Note: the PDK is modified. The flow below ran on IHP SG13G2 with a modified .lib file, in which the cells' delays, pin capacitances and power were randomly rescaled. The results are therefore not those of the original IHP SG13G2. The other PDK files (.lef, .gds, wire RC) are unchanged.

## src/rtl/spike_count_classifier.sv

```systemverilog
// spike_count_classifier: counts per-neuron spikes over a fixed window, then scans for the winning class.
module spike_count_classifier #(
  parameter int NUM_NEURONS = 4,
  parameter int COUNT_WIDTH = 8,
  parameter int WINDOW_CYCLES = 100,
  localparam int IW = (NUM_NEURONS > 1) ? $clog2(NUM_NEURONS) : 1
) (
  input  logic                   clk,
  input  logic                   rst,
  input  logic                   start,
  input  logic [NUM_NEURONS-1:0] spike_in,
  output logic                   busy,
  output logic                   result_valid,
  input  logic                   result_ready,
  output logic [IW-1:0]          class_out,
  output logic [COUNT_WIDTH-1:0] max_count,
  output logic                   no_spike
);
  localparam int TW = $clog2(WINDOW_CYCLES + 1);
  typedef enum logic [1:0] {IDLE, COUNT, SCAN, DONE} state_t;
  state_t state_q, state_d;
  logic [TW-1:0] timer_q, timer_d;
  logic [IW-1:0] idx_q, idx_d, run_cls_q, run_cls_d, cls_q, cls_d, new_cls;
  logic [COUNT_WIDTH-1:0] cnt_q [NUM_NEURONS];
  logic [COUNT_WIDTH-1:0] cnt_d [NUM_NEURONS];
  logic [COUNT_WIDTH-1:0] run_max_q, run_max_d, max_q, max_d, new_max;
  logic no_spike_q, no_spike_d, last_idx, last_sample;
  assign last_idx    = idx_q == IW'(NUM_NEURONS - 1);
  assign last_sample = timer_q == TW'(1);
  // strict compare keeps the lowest index on ties
  assign new_max = (cnt_q[idx_q] > run_max_q) ? cnt_q[idx_q] : run_max_q;
  assign new_cls = (cnt_q[idx_q] > run_max_q) ? idx_q : run_cls_q;
  always_ff @(posedge clk or negedge rst) begin
    if (!rst) begin
      state_q    <= IDLE;
      timer_q    <= '0;
      idx_q      <= '0;
      run_cls_q  <= '0;
      run_max_q  <= '0;
      cls_q      <= '0;
      max_q      <= '0;
      no_spike_q <= 1'b0;
      cnt_q      <= '{default: '0};
    end else begin
      state_q    <= state_d;
      timer_q    <= timer_d;
      idx_q      <= idx_d;
      run_cls_q  <= run_cls_d;
      run_max_q  <= run_max_d;
      cls_q      <= cls_d;
      max_q      <= max_d;
      no_spike_q <= no_spike_d;
      cnt_q      <= cnt_d;
    end
  end
  always_comb begin
    state_d = state_q;
    case (state_q)
      IDLE:    state_d = start ? COUNT : IDLE;
      COUNT:   state_d = last_sample ? SCAN : COUNT;
      SCAN:    state_d = last_idx ? DONE : SCAN;
      DONE:    state_d = result_ready ? IDLE : DONE;
      default: state_d = IDLE;
    endcase
  end
  always_comb begin
    timer_d    = timer_q;
    idx_d      = idx_q;
    run_cls_d  = run_cls_q;
    run_max_d  = run_max_q;
    cls_d      = cls_q;
    max_d      = max_q;
    no_spike_d = no_spike_q;
    cnt_d      = cnt_q;
    if (state_q == IDLE && start) begin
      timer_d = TW'(WINDOW_CYCLES);
      for (int i = 0; i < NUM_NEURONS; i++) cnt_d[i] = '0;
    end
    if (state_q == COUNT) begin
      timer_d = timer_q - TW'(1);
      for (int i = 0; i < NUM_NEURONS; i++)
        cnt_d[i] = cnt_q[i] + COUNT_WIDTH'(spike_in[i] && !(&cnt_q[i]));
      idx_d     = last_sample ? '0 : idx_q;
      run_max_d = last_sample ? '0 : run_max_q;
      run_cls_d = last_sample ? '0 : run_cls_q;
    end
    if (state_q == SCAN) begin
      idx_d      = idx_q + IW'(1);
      run_max_d  = new_max;
      run_cls_d  = new_cls;
      cls_d      = last_idx ? new_cls : cls_q;
      max_d      = last_idx ? new_max : max_q;
      no_spike_d = last_idx ? (new_max == '0) : no_spike_q;
    end
  end
  always_comb begin
    busy         = state_q != IDLE;
    result_valid = state_q == DONE;
    class_out    = cls_q;
    max_count    = max_q;
    no_spike     = no_spike_q;
  end
endmodule

```

## config.mk

```make
export PLATFORM = ihp-sg13g2
export DESIGN_NAME = spike_count_classifier
export DESIGN_NICKNAME = d
export VERILOG_FILES = /design/src/rtl/spike_count_classifier.sv
export SDC_FILE = /design/constraint.sdc
export NUM_CORES = 1
export LEC_CHECK = 0
export BUFFER_PORTS_ARGS = -buffer_cell sg13g2_buf_2
export CELL_PAD_IN_SITES_DETAIL_PLACEMENT = 1
export CELL_PAD_IN_SITES_GLOBAL_PLACEMENT = 2
export CORE_MARGIN = 25
export CORE_UTILIZATION = 41
export DETAILED_ROUTE_END_ITERATION = 16
export LIB_FILES = /design/modified/sg13g2_stdcell_typ_1p20V_25C.lib
export MAX_ROUTING_LAYER = Metal4
export PLACE_DENSITY = 0.81
export SLEW_MARGIN = 20
export SYNTH_ARGS = -nofsm -noshare
export SYNTH_HDL_FRONTEND = slang
export SYNTH_SLANG_ARGS = --single-unit
```

## constraint.sdc

```tcl
create_clock -name clk -period 2 [get_ports clk]
set_clock_uncertainty 0.05 [all_clocks]
set_input_delay 0.4 -clock clk [delete_from_list [all_inputs] [get_ports clk]]
set_output_delay 0.4 -clock clk [all_outputs]
set_load 0.1 [all_outputs]
```

## ihp-sg13g2_excerpts/config.mk

```make
# From ihp-sg13g2/config.mk (excerpt)
# A value set with ?= is a default, which the design's own settings replace.
export DONT_USE_CELLS += \
sg13g2_lgcp_1 \
sg13g2_sighold \
sg13g2_slgcp_1 \
sg13g2_dfrbp_2
export MIN_ROUTING_LAYER    ?= Metal2
export MAX_ROUTING_LAYER    ?= Metal5
```

## ihp-sg13g2_excerpts/tech.lef

```lef
# From ihp-sg13g2/lef/sg13g2_tech.lef (excerpt)
LAYER Metal2
  TYPE ROUTING ;
  DIRECTION VERTICAL ;
  PITCH 0.48 ;
  WIDTH 0.20 ;
END Metal2
LAYER Metal3
  TYPE ROUTING ;
  DIRECTION HORIZONTAL ;
  PITCH 0.42 ;
  WIDTH 0.20 ;
END Metal3
LAYER Metal4
  TYPE ROUTING ;
  DIRECTION VERTICAL ;
  PITCH 0.48 ;
  WIDTH 0.20 ;
END Metal4
LAYER Metal5
  TYPE ROUTING ;
  DIRECTION HORIZONTAL ;
  PITCH 0.42 ;
  WIDTH 0.20 ;
END Metal5
# From ihp-sg13g2/lef/sg13g2_stdcell.lef (excerpt)
SITE CoreSite
  CLASS CORE ;
  SIZE 0.48 BY 3.78 ;
END CoreSite
```

## ihp-sg13g2_excerpts/setRC.tcl

```tcl
# From ihp-sg13g2/setRC.tcl (excerpt)
# Resistance in kohm and capacitance in pF, per um of wire. Final timing uses extracted values instead.
set_layer_rc -layer Metal2 -resistance 2.53519E-03 -capacitance 1.69121E-04
set_layer_rc -layer Metal3 -resistance 1.54329E-03 -capacitance 1.82832E-04
set_layer_rc -layer Metal4 -resistance 6.31424E-04 -capacitance 1.66454E-04
set_layer_rc -layer Metal5 -resistance 6.84051E-04 -capacitance 8.57431E-05
set_wire_rc -signal -resistance 2.07259E-03 -capacitance 1.73072E-04
set_wire_rc -clock -resistance 2.48603E-03 -capacitance 1.44812E-04
```

## ihp-sg13g2_excerpts/modified/cells.lib

```liberty
/* Modified .lib (not the original IHP SG13G2 values) */
/* Excerpt of the modified library that the flow read. Cells: for some kinds of gate, the type with
   the most total area after synthesis of the first run. It also covers part of the worst setup path
   after layout of the first run. Delay tables are given for some arcs of that path, cut to the rows
   and columns near its slews and loads. Where several tables fit an arc's edges, the slowest sets
   its delay; tables that set no delay on this path are left out. The other tables are samples, cut
   to their first index points. Other cells, attributes and tables are omitted. */
/* /design/modified/sg13g2_stdcell_typ_1p20V_25C.lib (modified) */
library (sg13g2_stdcell_typ_1p20V_25C) {
  delay_model : table_lookup;
  capacitive_load_unit (1,pf);
  leakage_power_unit : "1pW";
  time_unit : "1ns";
  voltage_unit : "1V";
  nom_voltage : 1.2;
  power_lut_template (POWER_7x7ds1) {
    variable_1 : input_transition_time;
    variable_2 : total_output_net_capacitance;
  }
  lu_table_template (TIMING_DELAY_7x7ds1) {
    variable_1 : input_net_transition;
    variable_2 : total_output_net_capacitance;
  }
  power_lut_template (passive_POWER_7x1ds1) {
    variable_1 : input_transition_time;
  }
  cell (sg13g2_a221oi_1) {
    area : 14.5152;
    cell_leakage_power : 99.4493;
    pin (Y) {
      direction : "output";
      function : "!((A1*A2)+(B1*B2)+C1)";
      max_capacitance : 0.3;
      timing () {
        related_pin : "B2";
        timing_sense : negative_unate;
        timing_type : combinational;
        when : "(A1 * !A2 * B1 * !C1)";
        cell_fall (TIMING_DELAY_7x7ds1) {
          index_1 ("0.0186, 0.0966, 0.174, 0.3294");
          index_2 ("0.001, 0.0234, 0.039");
          values ( \
            "0.0453969, 0.131547, 0.190145", \
            "0.0728062, 0.165729, 0.224785", \
            "0.0913868, 0.195401, 0.256672", \
            "0.11773, 0.244547, 0.31282" \
          );
        }
      }
    }
    pin (A1) {
      direction : "input";
      capacitance : 0.00255123;
      rise_capacitance : 0.00252947;
      fall_capacitance : 0.00257299;
    }
    pin (A2) {
      direction : "input";
      capacitance : 0.00258212;
      rise_capacitance : 0.00262365;
      fall_capacitance : 0.0025406;
    }
    pin (B1) {
      direction : "input";
      capacitance : 0.0025151;
      rise_capacitance : 0.00250794;
      fall_capacitance : 0.00252225;
    }
    pin (B2) {
      direction : "input";
      capacitance : 0.00259771;
      rise_capacitance : 0.00265331;
      fall_capacitance : 0.00254211;
    }
    pin (C1) {
      direction : "input";
      capacitance : 0.00245607;
      rise_capacitance : 0.0025227;
      fall_capacitance : 0.00238945;
    }
  }
  cell (sg13g2_and2_1) {
    area : 9.072;
    cell_leakage_power : 81.1899;
    pin (X) {
      direction : "output";
      function : "(A*B)";
      max_capacitance : 0.3;
      timing () {
        related_pin : "A";
        timing_sense : positive_unate;
        timing_type : combinational;
        cell_rise (TIMING_DELAY_7x7ds1) {
          index_1 ("0.0186, 0.0966");
          index_2 ("0.001, 0.0234");
          values ( \
            "0.0576788, 0.117521", \
            "0.0856839, 0.146373" \
          );
        }
      }
    }
    pin (A) {
      direction : "input";
      capacitance : 0.00249171;
      rise_capacitance : 0.00249348;
      fall_capacitance : 0.00248993;
    }
    pin (B) {
      direction : "input";
      capacitance : 0.0024854;
      rise_capacitance : 0.00253771;
      fall_capacitance : 0.00243309;
    }
  }
  cell (sg13g2_buf_1) {
    area : 7.2576;
    cell_leakage_power : 132.38;
    pin (X) {
      direction : "output";
      function : "A";
      max_capacitance : 0.3;
      timing () {
        related_pin : "A";
        timing_sense : positive_unate;
        timing_type : combinational;
        cell_rise (TIMING_DELAY_7x7ds1) {
          index_1 ("0.0186, 0.0966, 0.174");
          index_2 ("0.001, 0.0234");
          values ( \
            "0.0402577, 0.0934052", \
            "0.0672092, 0.120875", \
            "0.0840683, 0.138331" \
          );
        }
      }
    }
    pin (A) {
      direction : "input";
      capacitance : 0.00230866;
      rise_capacitance : 0.00233858;
      fall_capacitance : 0.00227873;
    }
  }
  cell (sg13g2_dfrbpq_1) {
    area : 48.9888;
    cell_leakage_power : 515.621;
    pin (Q) {
      direction : "output";
      function : "IQ";
      max_capacitance : 0.3;
    }
    pin (CLK) {
      direction : "input";
      capacitance : 0.00290816;
      rise_capacitance : 0.00311782;
      fall_capacitance : 0.00266357;
      internal_power () {
        rise_power (passive_POWER_7x1ds1) {
          index_1 ("0.0186, 0.0966, 0.174");
          values ( \
            "0.0138085, 0.0133256, 0.0133586" \
          );
        }
      }
    }
    pin (D) {
      direction : "input";
      capacitance : 0.0014906;
      rise_capacitance : 0.00148001;
      fall_capacitance : 0.00150121;
    }
    pin (RESET_B) {
      direction : "input";
      capacitance : 0.00534099;
      rise_capacitance : 0.00535142;
      fall_capacitance : 0.0053323;
    }
    ff (IQ,IQN) {
      clear : "RESET_B'";
      clocked_on : "CLK";
      next_state : "D";
    }
  }
  cell (sg13g2_dfrbpq_2) {
    area : 50.8032;
    pin (Q) {
      direction : "output";
      function : "IQ";
      max_capacitance : 0.6;
      timing () {
        related_pin : "CLK";
        timing_sense : non_unate;
        timing_type : rising_edge;
        cell_fall (TIMING_DELAY_7x7ds1) {
          index_1 ("0.0186, 0.0966");
          index_2 ("0.001, 0.0468, 0.078");
          values ( \
            "0.213499, 0.293336, 0.338212", \
            "0.261597, 0.341343, 0.386267" \
          );
        }
      }
    }
    pin (CLK) {
      direction : "input";
      capacitance : 0.00291801;
      rise_capacitance : 0.00312802;
      fall_capacitance : 0.002673;
    }
    pin (D) {
      direction : "input";
      capacitance : 0.00149444;
      rise_capacitance : 0.001484;
      fall_capacitance : 0.0015049;
    }
    pin (RESET_B) {
      direction : "input";
      capacitance : 0.00538726;
      rise_capacitance : 0.00539813;
      fall_capacitance : 0.00537819;
    }
    ff (IQ,IQN) {
      clear : "RESET_B'";
      clocked_on : "CLK";
      next_state : "D";
    }
  }
  cell (sg13g2_inv_1) {
    area : 5.4432;
    cell_leakage_power : 38.432;
    pin (Y) {
      direction : "output";
      function : "!(A)";
      max_capacitance : 0.3;
      timing () {
        related_pin : "A";
        timing_sense : negative_unate;
        timing_type : combinational;
        cell_rise (TIMING_DELAY_7x7ds1) {
          index_1 ("0.0186, 0.0966");
          index_2 ("0.001, 0.0234");
          values ( \
            "0.0236494, 0.0976314", \
            "0.0458084, 0.146486" \
          );
        }
      }
    }
    pin (A) {
      direction : "input";
      capacitance : 0.0026954;
      rise_capacitance : 0.00274405;
      fall_capacitance : 0.00264677;
    }
  }
  cell (sg13g2_mux4_1) {
    area : 38.1024;
    cell_leakage_power : 344.082;
    pin (X) {
      direction : "output";
      function : "(A0*(!S0*!S1))+(A1*(S0*!S1))+(A2*(!S0*S1))+(A3*(S0*S1))";
      max_capacitance : 0.3;
      timing () {
        related_pin : "S0";
        timing_sense : negative_unate;
        timing_type : combinational;
        when : "(A2 * !A3 * S1)";
        cell_rise (TIMING_DELAY_7x7ds1) {
          index_1 ("0.0186, 0.0966");
          index_2 ("0.001, 0.0234");
          values ( \
            "0.232028, 0.338451", \
            "0.281266, 0.388118" \
          );
        }
      }
    }
    pin (A0) {
      direction : "input";
      capacitance : 0.00261546;
      rise_capacitance : 0.00265633;
      fall_capacitance : 0.00257458;
    }
    pin (A1) {
      direction : "input";
      capacitance : 0.00259416;
      rise_capacitance : 0.00263252;
      fall_capacitance : 0.0025558;
    }
    pin (A2) {
      direction : "input";
      capacitance : 0.00261419;
      rise_capacitance : 0.00265343;
      fall_capacitance : 0.00257494;
    }
    pin (A3) {
      direction : "input";
      capacitance : 0.00267224;
      rise_capacitance : 0.00271039;
      fall_capacitance : 0.00263409;
    }
    pin (S0) {
      direction : "input";
      capacitance : 0.00775385;
      rise_capacitance : 0.00924082;
      fall_capacitance : 0.00626689;
    }
    pin (S1) {
      direction : "input";
      capacitance : 0.00471697;
      rise_capacitance : 0.0047689;
      fall_capacitance : 0.00466503;
    }
  }
  cell (sg13g2_nand2_1) {
    area : 7.2576;
    cell_leakage_power : 60.9342;
    pin (Y) {
      direction : "output";
      function : "!(A*B)";
      max_capacitance : 0.3;
      internal_power () {
        related_pin : "B";
        rise_power (POWER_7x7ds1) {
          index_1 ("0.0186, 0.0966, 0.174");
          index_2 ("0.001, 0.0234");
          values ( \
            "0.00335676, 0.00361065", \
            "0.00309425, 0.0033764", \
            "0.00329445, 0.00327028" \
          );
        }
      }
    }
    pin (A) {
      direction : "input";
      capacitance : 0.00204901;
      rise_capacitance : 0.00207862;
      fall_capacitance : 0.0020194;
    }
    pin (B) {
      direction : "input";
      capacitance : 0.00211447;
      rise_capacitance : 0.00219818;
      fall_capacitance : 0.00203074;
    }
  }
  cell (sg13g2_nand3_1) {
    area : 9.072;
    pin (Y) {
      direction : "output";
      function : "!(A*B*C)";
      max_capacitance : 0.3;
      timing () {
        related_pin : "C";
        timing_sense : negative_unate;
        timing_type : combinational;
        cell_fall (TIMING_DELAY_7x7ds1) {
          index_1 ("0.0186, 0.0966");
          index_2 ("0.001, 0.0234, 0.039");
          values ( \
            "0.0542935, 0.182887, 0.271171", \
            "0.0787483, 0.212575, 0.301331" \
          );
        }
      }
    }
    pin (A) {
      direction : "input";
      capacitance : 0.00204464;
      rise_capacitance : 0.00207018;
      fall_capacitance : 0.0020191;
    }
    pin (B) {
      direction : "input";
      capacitance : 0.00213674;
      rise_capacitance : 0.00221159;
      fall_capacitance : 0.00206189;
    }
    pin (C) {
      direction : "input";
      capacitance : 0.00211521;
      rise_capacitance : 0.00220118;
      fall_capacitance : 0.00202924;
    }
  }
  cell (sg13g2_nor2_1) {
    area : 7.2576;
    cell_leakage_power : 49.7541;
    pin (Y) {
      direction : "output";
      function : "!(A+B)";
      max_capacitance : 0.3;
    }
    pin (A) {
      direction : "input";
      capacitance : 0.00215888;
      rise_capacitance : 0.00213865;
      fall_capacitance : 0.00217912;
    }
    pin (B) {
      direction : "input";
      capacitance : 0.00207253;
      rise_capacitance : 0.00212487;
      fall_capacitance : 0.00202019;
    }
  }
  cell (sg13g2_nor3_2) {
    area : 16.3296;
    pin (Y) {
      direction : "output";
      function : "!(A+B+C)";
      max_capacitance : 0.6;
      timing () {
        related_pin : "C";
        timing_sense : negative_unate;
        timing_type : combinational;
        cell_rise (TIMING_DELAY_7x7ds1) {
          index_1 ("0.0186, 0.0966, 0.174, 0.3294");
          index_2 ("0.001, 0.0468");
          values ( \
            "0.0569464, 0.311837", \
            "0.0855187, 0.347892", \
            "0.103063, 0.385541", \
            "0.127167, 0.458554" \
          );
        }
      }
    }
    pin (A) {
      direction : "input";
      capacitance : 0.00408938;
      rise_capacitance : 0.00404268;
      fall_capacitance : 0.00413608;
    }
    pin (B) {
      direction : "input";
      capacitance : 0.00408378;
      rise_capacitance : 0.00408261;
      fall_capacitance : 0.00408494;
    }
    pin (C) {
      direction : "input";
      capacitance : 0.00395601;
      rise_capacitance : 0.00407764;
      fall_capacitance : 0.00383438;
    }
  }
  cell (sg13g2_o21ai_1) {
    area : 9.072;
    cell_leakage_power : 86.1152;
    pin (Y) {
      direction : "output";
      function : "!((A1+A2)*B1)";
      max_capacitance : 0.3;
      timing () {
        related_pin : "B1";
        timing_sense : negative_unate;
        timing_type : combinational;
        when : "(!A1 * A2)";
        cell_rise (TIMING_DELAY_7x7ds1) {
          index_1 ("0.0186, 0.0966, 0.174");
          index_2 ("0.001, 0.0234");
          values ( \
            "0.0249007, 0.0986698", \
            "0.0474924, 0.139893", \
            "0.0593867, 0.174278" \
          );
        }
      }
      internal_power () {
        related_pin : "B1";
        rise_power (POWER_7x7ds1) {
          index_1 ("0.0186, 0.0966");
          index_2 ("0.001, 0.0234");
          values ( \
            "0.00238207, 0.00310443", \
            "0.00216635, 0.00277245" \
          );
        }
      }
    }
    pin (A1) {
      direction : "input";
      capacitance : 0.00300068;
      rise_capacitance : 0.00308312;
      fall_capacitance : 0.00291824;
    }
    pin (A2) {
      direction : "input";
      capacitance : 0.00297313;
      rise_capacitance : 0.00313951;
      fall_capacitance : 0.00280676;
    }
    pin (B1) {
      direction : "input";
      capacitance : 0.00285657;
      rise_capacitance : 0.00293666;
      fall_capacitance : 0.00277648;
    }
  }
  cell (sg13g2_or4_1) {
    area : 14.5152;
    cell_leakage_power : 148.931;
    pin (X) {
      direction : "output";
      function : "(A+B+C+D)";
      max_capacitance : 0.3;
      timing () {
        related_pin : "A";
        timing_sense : positive_unate;
        timing_type : combinational;
        cell_rise (TIMING_DELAY_7x7ds1) {
          index_1 ("0.0186, 0.0966, 0.174");
          index_2 ("0.001, 0.0234, 0.039");
          values ( \
            "0.083762, 0.170117, 0.224906", \
            "0.137181, 0.223346, 0.278154", \
            "0.174095, 0.261791, 0.3164" \
          );
        }
      }
    }
    pin (A) {
      direction : "input";
      capacitance : 0.00183737;
      rise_capacitance : 0.00184672;
      fall_capacitance : 0.00182802;
    }
    pin (B) {
      direction : "input";
      capacitance : 0.00177298;
      rise_capacitance : 0.0017979;
      fall_capacitance : 0.00174806;
    }
    pin (C) {
      direction : "input";
      capacitance : 0.00174972;
      rise_capacitance : 0.00178591;
      fall_capacitance : 0.00171353;
    }
    pin (D) {
      direction : "input";
      capacitance : 0.00169143;
      rise_capacitance : 0.00176546;
      fall_capacitance : 0.00161739;
    }
  }
  cell (sg13g2_xnor2_1) {
    area : 14.5152;
    cell_leakage_power : 218.139;
    pin (Y) {
      direction : "output";
      function : "!(A^B)";
      max_capacitance : 0.3;
      timing () {
        related_pin : "A";
        timing_sense : non_unate;
        timing_type : combinational;
        cell_rise (TIMING_DELAY_7x7ds1) {
          index_1 ("0.0186, 0.0966, 0.174");
          index_2 ("0.001, 0.0234, 0.039");
          values ( \
            "0.0663632, 0.227426, 0.337143", \
            "0.0999641, 0.266671, 0.376832", \
            "0.120838, 0.300568, 0.41168" \
          );
        }
      }
    }
    pin (A) {
      direction : "input";
      capacitance : 0.0059591;
      rise_capacitance : 0.00599428;
      fall_capacitance : 0.00592392;
    }
    pin (B) {
      direction : "input";
      capacitance : 0.00539361;
      rise_capacitance : 0.00541619;
      fall_capacitance : 0.00537103;
    }
  }
}
```

# results with the modified .lib
# Word level (Yosys, flattened, before mapping)
# Cells that the tools add are included.
# totals
register_bits	64
input_bits	8
output_inout_bits	13
elab_cells	68
# op_classes
n_addsub	6
magnitude_cmp	2
eq_ne	5
mux	21
bitwise	1
n_reduce_logical	21
# ops
operator	n
$mux 32	2
$mux 8	6
$add 8x1->8	4
$reduce_and 8->1	4
$bmux 8 s2	1
$mux 2	7
$mux 7	2
$gt 8x8->1	1
$logic_not 8->1	1
$pmux 2 s4	1
$reduce_bool 2->1	4
$eq 7x1->1 const B	1
$sub 7x1->7 const B	1
$eq 2x2->1 const B	3
$logic_and 1x1->1	5
$logic_not 1->1	4
$reduce_and 2->1	2
$ge 3x3->1 const B	1
$not 2->3	1
$add 2x1->2 const B	1
$eq 2x1->1 const B	1
$logic_not 2->1	1
$mux 1	2

# Logic depth before layout (Yosys ltp)
# Gate-level depths: netlist of the first run.
# logic_depth
depth_word	7
ltp_mapped	12
depth_no_buf	7

# Least setup slack after synthesis of the first run
# Ideal clock, no wire load.
# synth_timing
path_kind	reg2reg
start	register idx_q[0]
end	register no_spike_q, in the netlist no_spike
setup_ns	0.164
t_arrival_ns	1.471
t_required_ns	1.786
setup_slack_ns	0.315
stages_incl_launch_ff	12
n_path_buf	4
synth_period_minus_slack_ns	1.685
cell_sequence	dfrbpq_1 buf_16 mux4_1 nor2_2 or4_1 nor3_2 buf_4 or2_2 nor2_2 buf_4 buf_8 o21ai_1
# synth_between
elab_chain_cells	7
elab_cells_between_ends	9
cone_classes	order compare: 1; eq/ne: 1; mux: 4; bitwise: 1; reduce/logical: 2
# synth_rtl
element	line	source
start, declared	23	logic [IW-1:0] idx_q, idx_d, run_cls_q, run_cls_d, cls_q, cls_d, new_cls;
start signal, assigned	47	idx_q <= idx_d;
$not 2->3 (not written as such)	31	assign new_max = (cnt_q[idx_q] > run_max_q) ? cnt_q[idx_q] : run_max_q;
$bmux 8 s2	31	
$mux 8 (not written as such) (2 in series)	31	
$gt 8x8->1	31	
$mux 8	31	
$logic_not 8->1	93	no_spike_d = last_idx ? (new_max == '0) : no_spike_q;
end signal, assigned	52	no_spike_q <= no_spike_d;
end, declared	27	logic no_spike_q, no_spike_d, last_idx, last_sample;
# Several ways; a longest one is shown, not always the timed one. The select of a mux whose other input is x is not followed.
# A chain may end at the register's enable or synchronous reset.

# Final worst setup path of the first run
# layout_timing
start	register idx_q[0]
end	register max_q[4], in the netlist max_count[4]
# layout_between
elab_chain_cells	6
elab_cells_between_ends	8
cone_classes	order compare: 1; eq/ne: 1; mux: 4; bitwise: 1; reduce/logical: 1
# layout_rtl
element	line	source
$not 2->3 (not written as such)	31	
$bmux 8 s2	31	
$mux 8 (not written as such) (2 in series)	31	
$gt 8x8->1	31	
$mux 8	31	
end signal, assigned	51	max_q <= max_d;
end, declared	26	logic [COUNT_WIDTH-1:0] run_max_q, run_max_d, max_q, max_d, new_max;
# Several ways; a longest one is shown, not always the timed one. The select of a mux whose other input is x is not followed.

# The excerpt's cells in the synthesized netlist of the first run
# synth_cell_usage
lib_cell	n	area_um2
dfrbpq_1	64	3135.3
o21ai_1	45	408.2
nand2_1	53	384.7
nand3_1	39	353.8
mux4_1	8	304.8
nor2_1	37	268.5
a221oi_1	17	246.8
buf_1	23	166.9
inv_1	24	130.6
and2_1	11	99.8
or4_1	2	29.0
xnor2_1	2	29.0
nor3_2	1	16.3
other types (19)	111	1255.2
all cells	437	6829.0

# Worst setup path after layout of the first run, arc by arc
# With extracted wires. A load is pins plus wire; the timer also models wire resistance, so a delay can differ from the table's value at that load.
# layout_path_start
path_kind	reg2reg
launch_clock_arrival_ns	0.2644
# layout_path_arcs
lib_cell	arc	edge_in_out	input_wire_delay_ns	input_transition_ns	fanout	load_cap_pF	arc_delay_ns	t_out_ns
dfrbpq_2	CLK->Q	rise->fall	0.0000	0.0244	7	0.0350	0.2760	0.5404
mux4_1	S0->X	fall->rise	0.0006	0.0847	3	0.0142	0.3366	0.8775
buf_1	A->X	rise->rise	0.0001	0.1032	1	0.0058	0.0800	0.9577
buf_1	A->X	rise->rise	0.0000	0.0287	1	0.0046	0.0522	1.0100
buf_1	A->X	rise->rise	0.0000	0.0230	1	0.0062	0.0540	1.0640
buf_1	A->X	rise->rise	0.0001	0.0277	1	0.0069	0.0574	1.1215
buf_1	A->X	rise->rise	0.0001	0.0302	1	0.0040	0.0513	1.1729
buf_1	A->X	rise->rise	0.0000	0.0212	1	0.0087	0.0594	1.2323
buf_1	A->X	rise->rise	0.0002	0.0356	1	0.0045	0.0545	1.2870
buf_1	A->X	rise->rise	0.0000	0.0231	1	0.0036	0.0479	1.3349
buf_1	A->X	rise->rise	0.0000	0.0198	1	0.0072	0.0553	1.3902
buf_1	A->X	rise->rise	0.0001	0.0308	1	0.0048	0.0535	1.4438
buf_1	A->X	rise->rise	0.0000	0.0238	1	0.0052	0.0520	1.4959
buf_1	A->X	rise->rise	0.0001	0.0248	1	0.0059	0.0541	1.5501
buf_1	A->X	rise->rise	0.0001	0.0270	2	0.0101	0.0646	1.6148
nand3_1	C->Y	rise->fall	0.0001	0.0401	2	0.0122	0.1261	1.7410
nor3_2	C->Y	fall->rise	0.0002	0.1272	1	0.0059	0.1214	1.8625
a221oi_1	B2->Y	rise->fall	0.0001	0.1083	1	0.0038	0.0874	1.9500
o21ai_1	B1->Y	fall->rise	0.0000	0.0672	1	0.0019	0.0425	1.9925
# layout_capture
t_arrival_ns	1.9925
t_required_ns	2.0550
setup_slack_ns	0.0625

# results with the modified .lib
==> run summary, run 1 <==
distinct cell type count of the synthesized netlist - 32
Least-Margin Pin Slew - 0.413 ns
vias per cell - 6.68
Critical Path Most Common Cell - buf_1
Placed Cells - 475
critical path capture point type - flip-flop
hold slack final - 0.224 ns
failing checks - fanout limit
PD cells - 667 nW/um^2
area of the multi-input gates - 3220 sq um
die area - 32,100 sq um
antenna cell count - 0
core area - 16,000 sq um
Critical Path RT - 2.05 ns
vias - 3,413
first-pass GRT wire length - 22.7 mm
Mapped Cells - 437
slowest stage delay, CP - 0.34 ns
Slew Viols, Final - 0
Setup CP Type - reg2reg
Metal4 WL - 435 um
ranking of synthesized cells by area - dfrbpq_1 46%, o21ai_1 6.0%, nand2_1 5.6%, nand3_1 5.2%, mux4_1 4.5%
Max Used Layer - Metal4
setup_tns - 0 ns
# Taps - 0
Top-Level Pins - 21
min cycle time layout - 1.94 ns
clock latency at the later pin of the worst-skew pair - 0.27 ns
Synthesized Nets - 445
initial antenna violation count - 0
critical path peak fanout - 7
worst hold path type - in2reg
post-synth top area share - 45.9%
Post-Syn Area - 6830 sq um
Yosys warning total - 1
share of cells above drive strength 1 - 9.39%
Die Wd - 179 um
DR WL/cell - 28.5 um
Syn Area/Cell - 15.6 sq um
outcome - finished, violations left
final wirelength - 14.6 mm
CP arrival - 1.99 ns
Slowest-stage cell, CP - mux4_1
sequential cell area fraction in the yosys report - 45.9%
H-tree levels - 4
root buffer cell - buf_4
CTS tree - built
Final period util - 96.9%
residual DRC count - 0
Metal3 wire length - 6.13 mm
flops & latches, synth - 64
final hold vios - 0
hpwl dp - 11.0 mm
Top FF cell, synth - dfrbpq_1
Remaining Overflow, GRT - 0
clk sinks - 64
r2r setup slk - 0.06 ns
LEAKAGE - 478 nW
Non-Filler Instances - 511
num rows - 33
GP Congestion - 0.589
PortBufs - 20
CP Launch Type - flip-flop
Clock Path Buffers - 2
number of antenna-violating nets in the routed design - 0
pin count of the biggest net entering global routing - 17
crit path cell chain - mux4_1 -> buf_1 -> buf_1 -> buf_1 -> buf_1 -> buf_1 -> buf_1 -> buf_1 -> buf_1 -> buf_1 -> buf_1 -> buf_1 -> buf_1 -> buf_1 -> nand3_1 -> nor3_2 -> a221oi_1 -> o21ai_1
Layout area overhead - 11.2%
max frequency - 0.516 GHz
drt first-iter violations - 186
pins over their fanout limit - 1
post-synth top area cell - dfrbpq_1
max cap viols - 0
endpoints failing setup - 0
gr usage total - 8.82%
vias in the first global route - 3,419
most common cell after layout, fill and taps aside - buf_1
VDD IR-drop max - 5300 uV
fillers - 1,127
Reg area - 3140 sq um
CTS Buf Count - 17
Rel. slew slack - 83.5%
clock-pin slew on the worst setup and hold paths - 0.02 ns
Initial Util - 42.7%
most frequent cells in the layout - 68 x buf_1, 61 x dfrbpq_1, 53 x nand2_1
DR pass1 iterations - 4
nets@finish - 521
die height - 179 um
post-route Metal2 wirelength - 8.00 mm
critical path: cells and delay by family (launching register included):
kind                   cells  cell delay, ns
multiplexers               1            0.34
buffers and inverters     13            0.72
flip-flops                 1            0.28
AND/OR/NAND/NOR            2            0.25
AO/OA/AOI/OAI              2            0.13
where the power goes:
group	internal [mW]	switching [mW]
logic	0.615	0.497
clock network	0.742	0.364
registers	2.64	0.206
cells by family after synthesis:
group                  Yosys count  synth area share [%]
AND/OR/NAND/NOR                208                  26.4
AO/OA/AOI/OAI                   88                  13.4
flip-flops                      64                  45.9
buffers and inverters           58                  7.01
multiplexers                    17                  6.85
XOR/XNOR                         2                 0.425
timing repair:
action	in CTS	in global routing
hold buffers	0	0
setup endpoints to repair	0	17
endpoints found under the hold margin	0	0
setup buffers	0	19
gates resized for setup	0	5
routing by layer:
metal,global-route usage (%),vias up
Metal4,0.0715,0
Metal2,16.7,1586
Metal1,-,1759
Metal5,-,-
Metal3,9.53,68
worst paths after layout:
| kind | start | to | cells after the start |
|---|---|---|---|
| worst max-delay path | idx_q[0] | max_count[4] | 18 |
| worst min-delay path | result_ready | state_q[1] | 2 |
| worst max register to register | idx_q[0] | max_count[4] | 18 |
| worst min register to register | no_spike | no_spike | 2 |
| max in group asynchronous | rst | run_cls_q[1] | 3 |
| min in group asynchronous | rst | run_max_q[1] | 1 |
state kept, by name (all words and copies together), names as in the netlist:
register   count
cnt_q         32
max_count      8
run_max_q      8
timer_q        7
class_out      2
idx_q          2
run_cls_q      2
state_q        2
no_spike       1
cell usage after synthesis (8+ instances only):
| cell | n |
|---|---|
| dfrbpq_1 | 64 |
| nand2_1 | 53 |
| o21ai_1 | 45 |
| nand3_1 | 39 |
| nor2_1 | 37 |
| nor3_1 | 27 |
| inv_1 | 24 |
| buf_1 | 23 |
| a221oi_1 | 17 |
| a21oi_1 | 14 |
| and2_1 | 11 |
| a22oi_1 | 10 |
| mux2_1 | 9 |
| nand2b_1 | 9 |
| mux4_1 | 8 |
through the flow:
stage	total power [mW]	cell area [sq um]	setup slack, ns	utilization, %
4_1_cts	5.00	7430	0.0198	46.5
6_report	5.06	7590	0.0625	47.5
3_3_place_gp	3.84	7040	0.0895	44.0
3_5_place_dp	3.88	7040	0.0242	44.0
5_1_grt	5.29	7590	-0.0380	47.5
2_1_floorplan	3.64	6830	0.315	-
layout make-up:
cell class,instances,share of cell area [%]
Sequential cell,64,41.4
Timing Repair Buffer,91,9.32
Clock buffer,17,5.16
Multi-Input combinational cell,315,42.4
Inverter,24,1.72
No activity file was read; power rests on OpenSTA's default activity.
==> run 2, diff against run 1 <==
- CORE_UTILIZATION: 41 -> 35
- PLACE_DENSITY: 0.81 -> 0.7
- RECOVER_POWER: unset -> 100
# results with the modified .lib
==> run 2 against run 1 <==
Net effect:
- the flow still finishes with violations (fanout limit)
- sequential power barely moved
- sequential cell count stayed put
- first-iteration DRC count decreased by 3.2%
- worst hold slack better by 0.040 ns
- critical path depth down 8
- cell area increased by 3.2%
- count of clock-buffer cells in the layout unchanged
- register-to-register slack better by 0.07 ns
- wire length is 2.4% higher
- global-route usage down 0.77 points
- setup slack improved by 0.069 ns
- core utilization is 6.1 points lower
- critical endpoint is now max_count[0]
- largest power group unchanged
==> run summary, run 2 (synthesized netlist as in run 1, its figures left out) <==
first-pass GRT wire length - 23.9 mm (was 22.7 mm)
worst hold endpoint - state_q[1] (unchanged)
failing checks - fanout limit (unchanged)
Final period util - 93.4% (was 96.9%)
H-tree levels - 4 (unchanged)
LEAKAGE - 654 nW (was 478 nW)
Largest Register - cnt_q (unchanged)
die area - 36,000 sq um (was 32,100 sq um)
post-route Metal2 wirelength - 8.31 mm (was 8.00 mm)
CTS Buf Count - 17 (unchanged)
residual DRC count - 0 (unchanged)
crit path cell chain - buf_8 -> mux4_1 -> nor2_1 -> or4_1 -> nor3_2 -> buf_2 -> buf_1 -> nor3_1 -> a221oi_1 -> o21ai_1 (was mux4_1 -> buf_1 -> buf_1 -> buf_1 -> buf_1 -> buf_1 -> buf_1 -> buf_1 -> buf_1 -> buf_1 -> buf_1 -> buf_1 -> buf_1 -> buf_1 -> nand3_1 -> nor3_2 -> a221oi_1 -> o21ai_1)
Power Total - 5.89 mW (was 5.06 mW)
Reg area - 3140 sq um (about the same)
number of antenna-violating nets in the routed design - 0 (unchanged)
WP buf/inv - 3 (was 13)
final hold vios - 0 (unchanged)
setup_tns - 0 ns (unchanged)
core area - 18,900 sq um (was 16,000 sq um)
HP Start - result_ready (unchanged)
Remaining Overflow, GRT - 0 (unchanged)
pins over their fanout limit - 1 (unchanged)
Die Wd - 190 um (was 179 um)
PortBufs - 20 (unchanged)
CP arrival - 1.89 ns (was 1.99 ns)
Top-Level Pins - 21 (unchanged)
root buffer cell - buf_8 (was buf_4)
CP Launch Type - flip-flop (unchanged)
critical path peak fanout - 8 (was 7)
WP depth - 10 (was 18)
max frequency - 0.535 GHz (was 0.516 GHz)
Initial Util - 36.1% (was 42.7%)
Rel. slew slack - 81.8% (was 83.5%)
DR pass1 iterations - 4 (unchanged)
nets@finish - 505 (was 521)
GP Congestion - 0.595 (was 0.589)
R2R cell count - 10 (was 18)
vias - 3,342 (was 3,413)
most common cell after layout, fill and taps aside - dfrbpq_1 (was buf_1)
clk sinks - 64 (unchanged)
Least-Margin Pin Slew - 0.457 ns (was 0.413 ns)
r2r setup slk - 0.13 ns (was 0.06 ns)
Critical Path RT - 2.02 ns (was 2.05 ns)
PD cells - 752 nW/um^2 (was 667 nW/um^2)
most frequent cells in the layout - 63 x dfrbpq_1, 61 x buf_1, 53 x nand2_1 (was 68 x buf_1, 61 x dfrbpq_1, 53 x nand2_1)
endpoints failing setup - 0 (unchanged)
final wirelength - 14.9 mm (was 14.6 mm)
RSZ-0062 raised after global routing - false
Slew Viols, Final - 0 (unchanged)
num rows - 36 (was 33)
area of the multi-input gates - 3210 sq um (was 3220 sq um)
Metal4 WL - 265 um (was 435 um)
CTS tree - built (unchanged)
Setup CP Type - reg2reg (unchanged)
Slowest-stage cell, CP - mux4_1 (unchanged)
gr usage total - 8.05% (was 8.82%)
Clock Path Buffers - 2 (unchanged)
DR WL/cell - 30.1 um (was 28.5 um)
# Taps - 0 (unchanged)
pin count of the biggest net entering global routing - 17 (unchanged)
outcome - finished, violations left (unchanged)
die height - 190 um (was 179 um)
vias in the first global route - 3,517 (was 3,419)
fillers - 1,321 (was 1,127)
Critical R2R Launch - idx_q[0] (unchanged)
share of cells above drive strength 1 - 7.07% (was 9.39%)
Layout area overhead - 14.7% (was 11.2%)
clock-pin slew on the worst setup and hold paths - 0.02 ns (about the same)
drt first-iter violations - 180 (was 186)
hold path depth - 2 (unchanged)
Max Used Layer - Metal4 (unchanged)
Metal3 wire length - 6.35 mm (was 6.13 mm)
critical path capture point type - flip-flop (unchanged)
min cycle time layout - 1.87 ns (was 1.94 ns)
worst hold path type - in2reg (unchanged)
VDD IR-drop max - 11,600 uV (was 5300 uV)
hpwl dp - 11.3 mm (was 11.0 mm)
max FFs per register - 32 (unchanged)
vias per cell - 6.75 (was 6.68)
clock latency at the later pin of the worst-skew pair - 0.23 ns (was 0.27 ns)
antenna cell count - 0 (unchanged)
slowest stage delay, CP - 0.29 ns (was 0.34 ns)
FF-to-FF End - max_count[0] (was max_count[4])
max cap viols - 0 (unchanged)
initial antenna violation count - 0 (unchanged)
crit-path leading delay family - simple AND/OR/NAND/NOR gates (was buffers and inverters)
run 2: cell types whose count changed in the layout (fill, tap and decap cells not counted), moves of 2 or more:
cell,change
dfrbpq_2,-2
buf_2,-11
buf_1,-7
dfrbpq_1,+2
buf_8,-13
buf_16,+16
run 2: cell type report:
cell class | count | area share (%)
inverter | 24 | 1.67
timing repair buffer | 75 | 7.71
multi-input combinational | 315 | 41.0
sequential | 64 | 40.1
clock buffer | 17 | 9.57
run 2: how the worst max path moves through the flow:
stage,start,to,slack [ns]
floorplan,idx_q[0],no_spike,0.31
global placement,idx_q[0],run_cls_q[0],0.09
detailed placement,idx_q[0],run_cls_q[0],0.02
CTS,idx_q[0],max_count[3],0.03
global route,idx_q[1],run_max_q[5],0.006
finish,idx_q[0],max_count[0],0.13
run 2: routing by layer:
layer	up-vias	track usage (%)
Metal3	52	8.75
Metal2	1564	15.1
Metal5	-	-
Metal4	0	0.0987
Metal1	1726	-
run 2: power by group:
group | switching (mW) | internal [mW] | total [mW]
sequential | 0.202 | 2.64 | 2.84
clock | 0.482 | 1.47 | 1.96
combinational | 0.491 | 0.603 | 1.09
total | 1.17 | 4.71 | 5.89
run 2: what timing repair did:
item	in CTS	in global routing
hold buffers	0	0
resized for setup	0	3
setup buffers	0	7
endpoints found under the setup margin	0	17
run 2: worst register-to-register path, stage delays in order (launching register included):
cell and delay [ns]:
dfrbpq_2 0.26, buf_8 0.07, mux4_1 0.29, nor2_1 0.08, or4_1 0.28, nor3_2 0.15
buf_2 0.12, buf_1 0.13, nor3_1 0.09, a221oi_1 0.14, o21ai_1 0.06
run 2: stage by stage:
stage	instances	instance area [sq um]	utilization, %	hold WS, ns	worst slack (ns)
after floorplan	437	6830	-	0.260	0.315
after CTS	488	7790	41.1	0.250	0.0340
final	495	7830	41.4	0.264	0.131
after global placement	471	7040	37.2	0.273	0.0859
after detailed placement	471	7040	37.2	0.277	0.0223
after global routing	495	7830	41.4	0.256	0.00552
==> run 3, diff against run 2 <==
- CORE_UTILIZATION: 35 -> 41
- PLACE_DENSITY: 0.7 -> 0.81
# results with the modified .lib
==> run 3 against run 2 <==
Net effect:
- wire length is 2.1% lower
- register-to-register slack worse by 0.07 ns
- critical path type unchanged
- clock power fell by 43%
- cell count is 3.2% higher
- global-route usage grew 0.77 points
- largest power group unchanged
- the run still ends with fanout limit unresolved
- highest routed layer unchanged
- maximum frequency down 3.5%
- critical endpoint is now max_count[4]
- count of clock-buffer cells in the layout did not move
==> run summary, run 3 (synthesized netlist as in run 1, its figures left out) <==
outcome - finished, violations left (unchanged)
failing checks - fanout limit (unchanged)
post-route Metal2 wirelength - 8.03 mm (was 8.31 mm)
H-tree levels - 4 (unchanged)
Sw Pwr - 1.06 mW (was 1.17 mW)
DR WL/cell - 28.6 um (was 30.1 um)
Power Total - 5.05 mW (was 5.89 mW)
endpoints failing setup - 0 (unchanged)
GP Congestion - 0.589 (was 0.595)
vias - 3,409 (was 3,342)
LEAKAGE - 479 nW (was 654 nW)
critical path capture point type - flip-flop (unchanged)
combinational share of power - 21.8% (was 18.6%)
PD cells - 668 nW/um^2 (was 752 nW/um^2)
Layout area overhead - 10.8% (was 14.7%)
die height - 179 um (was 190 um)
Rel. slew slack - 82.3% (was 81.8%)
Switching Share - 21.0% (was 19.9%)
# Taps - 0 (unchanged)
Largest Register - cnt_q (unchanged)
clock-pin slew on the worst setup and hold paths - 0.02 ns (about the same)
most frequent cells in the layout - 82 x buf_1, 61 x dfrbpq_1, 53 x nand2_1 (was 63 x dfrbpq_1, 61 x buf_1, 53 x nand2_1)
Setup CP Type - reg2reg (unchanged)
Int Power - 3.99 mW (was 4.71 mW)
Top-Level Pins - 21 (unchanged)
clk sinks - 64 (unchanged)
PortBufs - 20 (unchanged)
pins over their fanout limit - 1 (unchanged)
number of antenna-violating nets in the routed design - 0 (unchanged)
drt first-iter violations - 202 (was 180)
max cap viols - 0 (unchanged)
CTS tree - built (unchanged)
CP Launch Type - flip-flop (unchanged)
hpwl dp - 11.0 mm (was 11.3 mm)
initial antenna violation count - 0 (unchanged)
DR pass1 iterations - 4 (unchanged)
vias per cell - 6.67 (was 6.75)
final wirelength - 14.6 mm (was 14.9 mm)
first-pass GRT wire length - 22.7 mm (was 23.9 mm)
final hold vios - 0 (unchanged)
nets@finish - 521 (was 505)
Die Wd - 179 um (was 190 um)
CP arrival - 1.99 ns (was 1.89 ns)
min cycle time layout - 1.94 ns (was 1.87 ns)
residual DRC count - 0 (unchanged)
Seq pwr share - 56.3% (was 48.2%)
worst hold path type - in2reg (unchanged)
Final period util - 96.8% (was 93.4%)
Remaining Overflow, GRT - 0 (unchanged)
vias in the first global route - 3,419 (was 3,517)
Critical Path RT - 2.06 ns (was 2.02 ns)
antenna cell count - 0 (unchanged)
clock latency at the later pin of the worst-skew pair - 0.27 ns (was 0.23 ns)
Initial Util - 42.7% (was 36.1%)
pin count of the biggest net entering global routing - 17 (unchanged)
num rows - 33 (was 36)
max frequency - 0.517 GHz (was 0.535 GHz)
core area - 16,000 sq um (was 18,900 sq um)
Slew Viols, Final - 0 (unchanged)
die area - 32,100 sq um (was 36,000 sq um)
max FFs per register - 32 (unchanged)
hold slack final - 0.223 ns (was 0.264 ns)
Clock Path Buffers - 2 (unchanged)
Least-Margin Pin Slew - 0.444 ns (was 0.457 ns)
CTS Buf Count - 17 (unchanged)
root buffer cell - buf_4 (was buf_8)
VDD IR-drop max - 5290 uV (was 11,600 uV)
most common cell after layout, fill and taps aside - buf_1 (was dfrbpq_1)
gr usage total - 8.82% (was 8.05%)
share of cells above drive strength 1 - 6.65% (was 7.07%)
critical path peak fanout - 7 (was 8)
Metal4 WL - 397 um (was 265 um)
Metal3 wire length - 6.17 mm (was 6.35 mm)
Clock power frac - 21.9% (was 33.2%)
run 3: changes by cell type in the layout (fill, tap and decap cells not counted), sizes merged:
cell  delta
buf     +16
run 3: per-stage QoR:
step                cells  area, sq um  setup TNS (ns)  utilization (%)  setup WS (ns)
floorplan             437         6830               0                -          0.315
global placement      475         7040               0             44.0         0.0895
detailed placement    475         7040               0             44.0         0.0242
CTS                   492         7430               0             46.5         0.0198
global route          511         7570         -0.0901             47.3        -0.0382
finish                511         7570               0             47.3         0.0642
run 3: worst max-delay path: stages, from the launching register on:
cell and delay (ns):
dfrbpq_2 0.28, mux4_1 0.34, buf_1 0.08, buf_1 0.05, buf_1 0.05, buf_1 0.06, buf_1 0.05, buf_1 0.06
buf_1 0.05, buf_1 0.05, buf_1 0.06, buf_1 0.05, buf_1 0.05, buf_1 0.05, buf_1 0.06, nand3_1 0.12
nor3_2 0.12, a221oi_1 0.09, o21ai_1 0.04
run 3: layer usage:
layer   global-route usage, %  part of all wire, %  vias up
Metal4                 0.0715                  2.7        0
Metal2                   16.7                   55     1585
Metal5                      -                    0        -
Metal3                   9.53                   42       64
Metal1                      -                    -     1760
run 3: path summary, 6_finish.rpt:
path,start,endpoint,slack [ns],cells past startpoint
max in group asynchronous,rst,run_cls_q[1],1.09,3
worst max register to register,idx_q[0],max_count[4],0.06,18
worst min-delay path,result_ready,state_q[1],0.22,2
worst max-delay path,idx_q[0],max_count[4],0.06,18
min in group asynchronous,rst,run_max_q[1],0.35,1
worst min register to register,no_spike,no_spike,0.28,2
run 3: power groups by stage:
stage	clock network (mW)	registers [mW]	logic [mW]
finish	1.11	2.85	1.10
global route	1.19	2.88	1.21
CTS	1.13	2.84	1.03
detailed placement	0	2.85	1.02
global placement	0	2.84	0.996
floorplan	0	2.79	0.843
run 3: cell type report:
class	count	area [sq um]
Sequential cell	64	3140
Multi-Input combinational cell	315	3220
Inverter	24	131
Clock buffer	17	392
Fill cell	1124	8420
Timing Repair Buffer	91	682
run 3: what timing repair did:
action / 4_1_cts / 5_1_grt
setup buffers: 0 / 19
setup endpoints to repair: 0 / 17
hold buffers: 0 / 0
resized for setup: 0 / 5
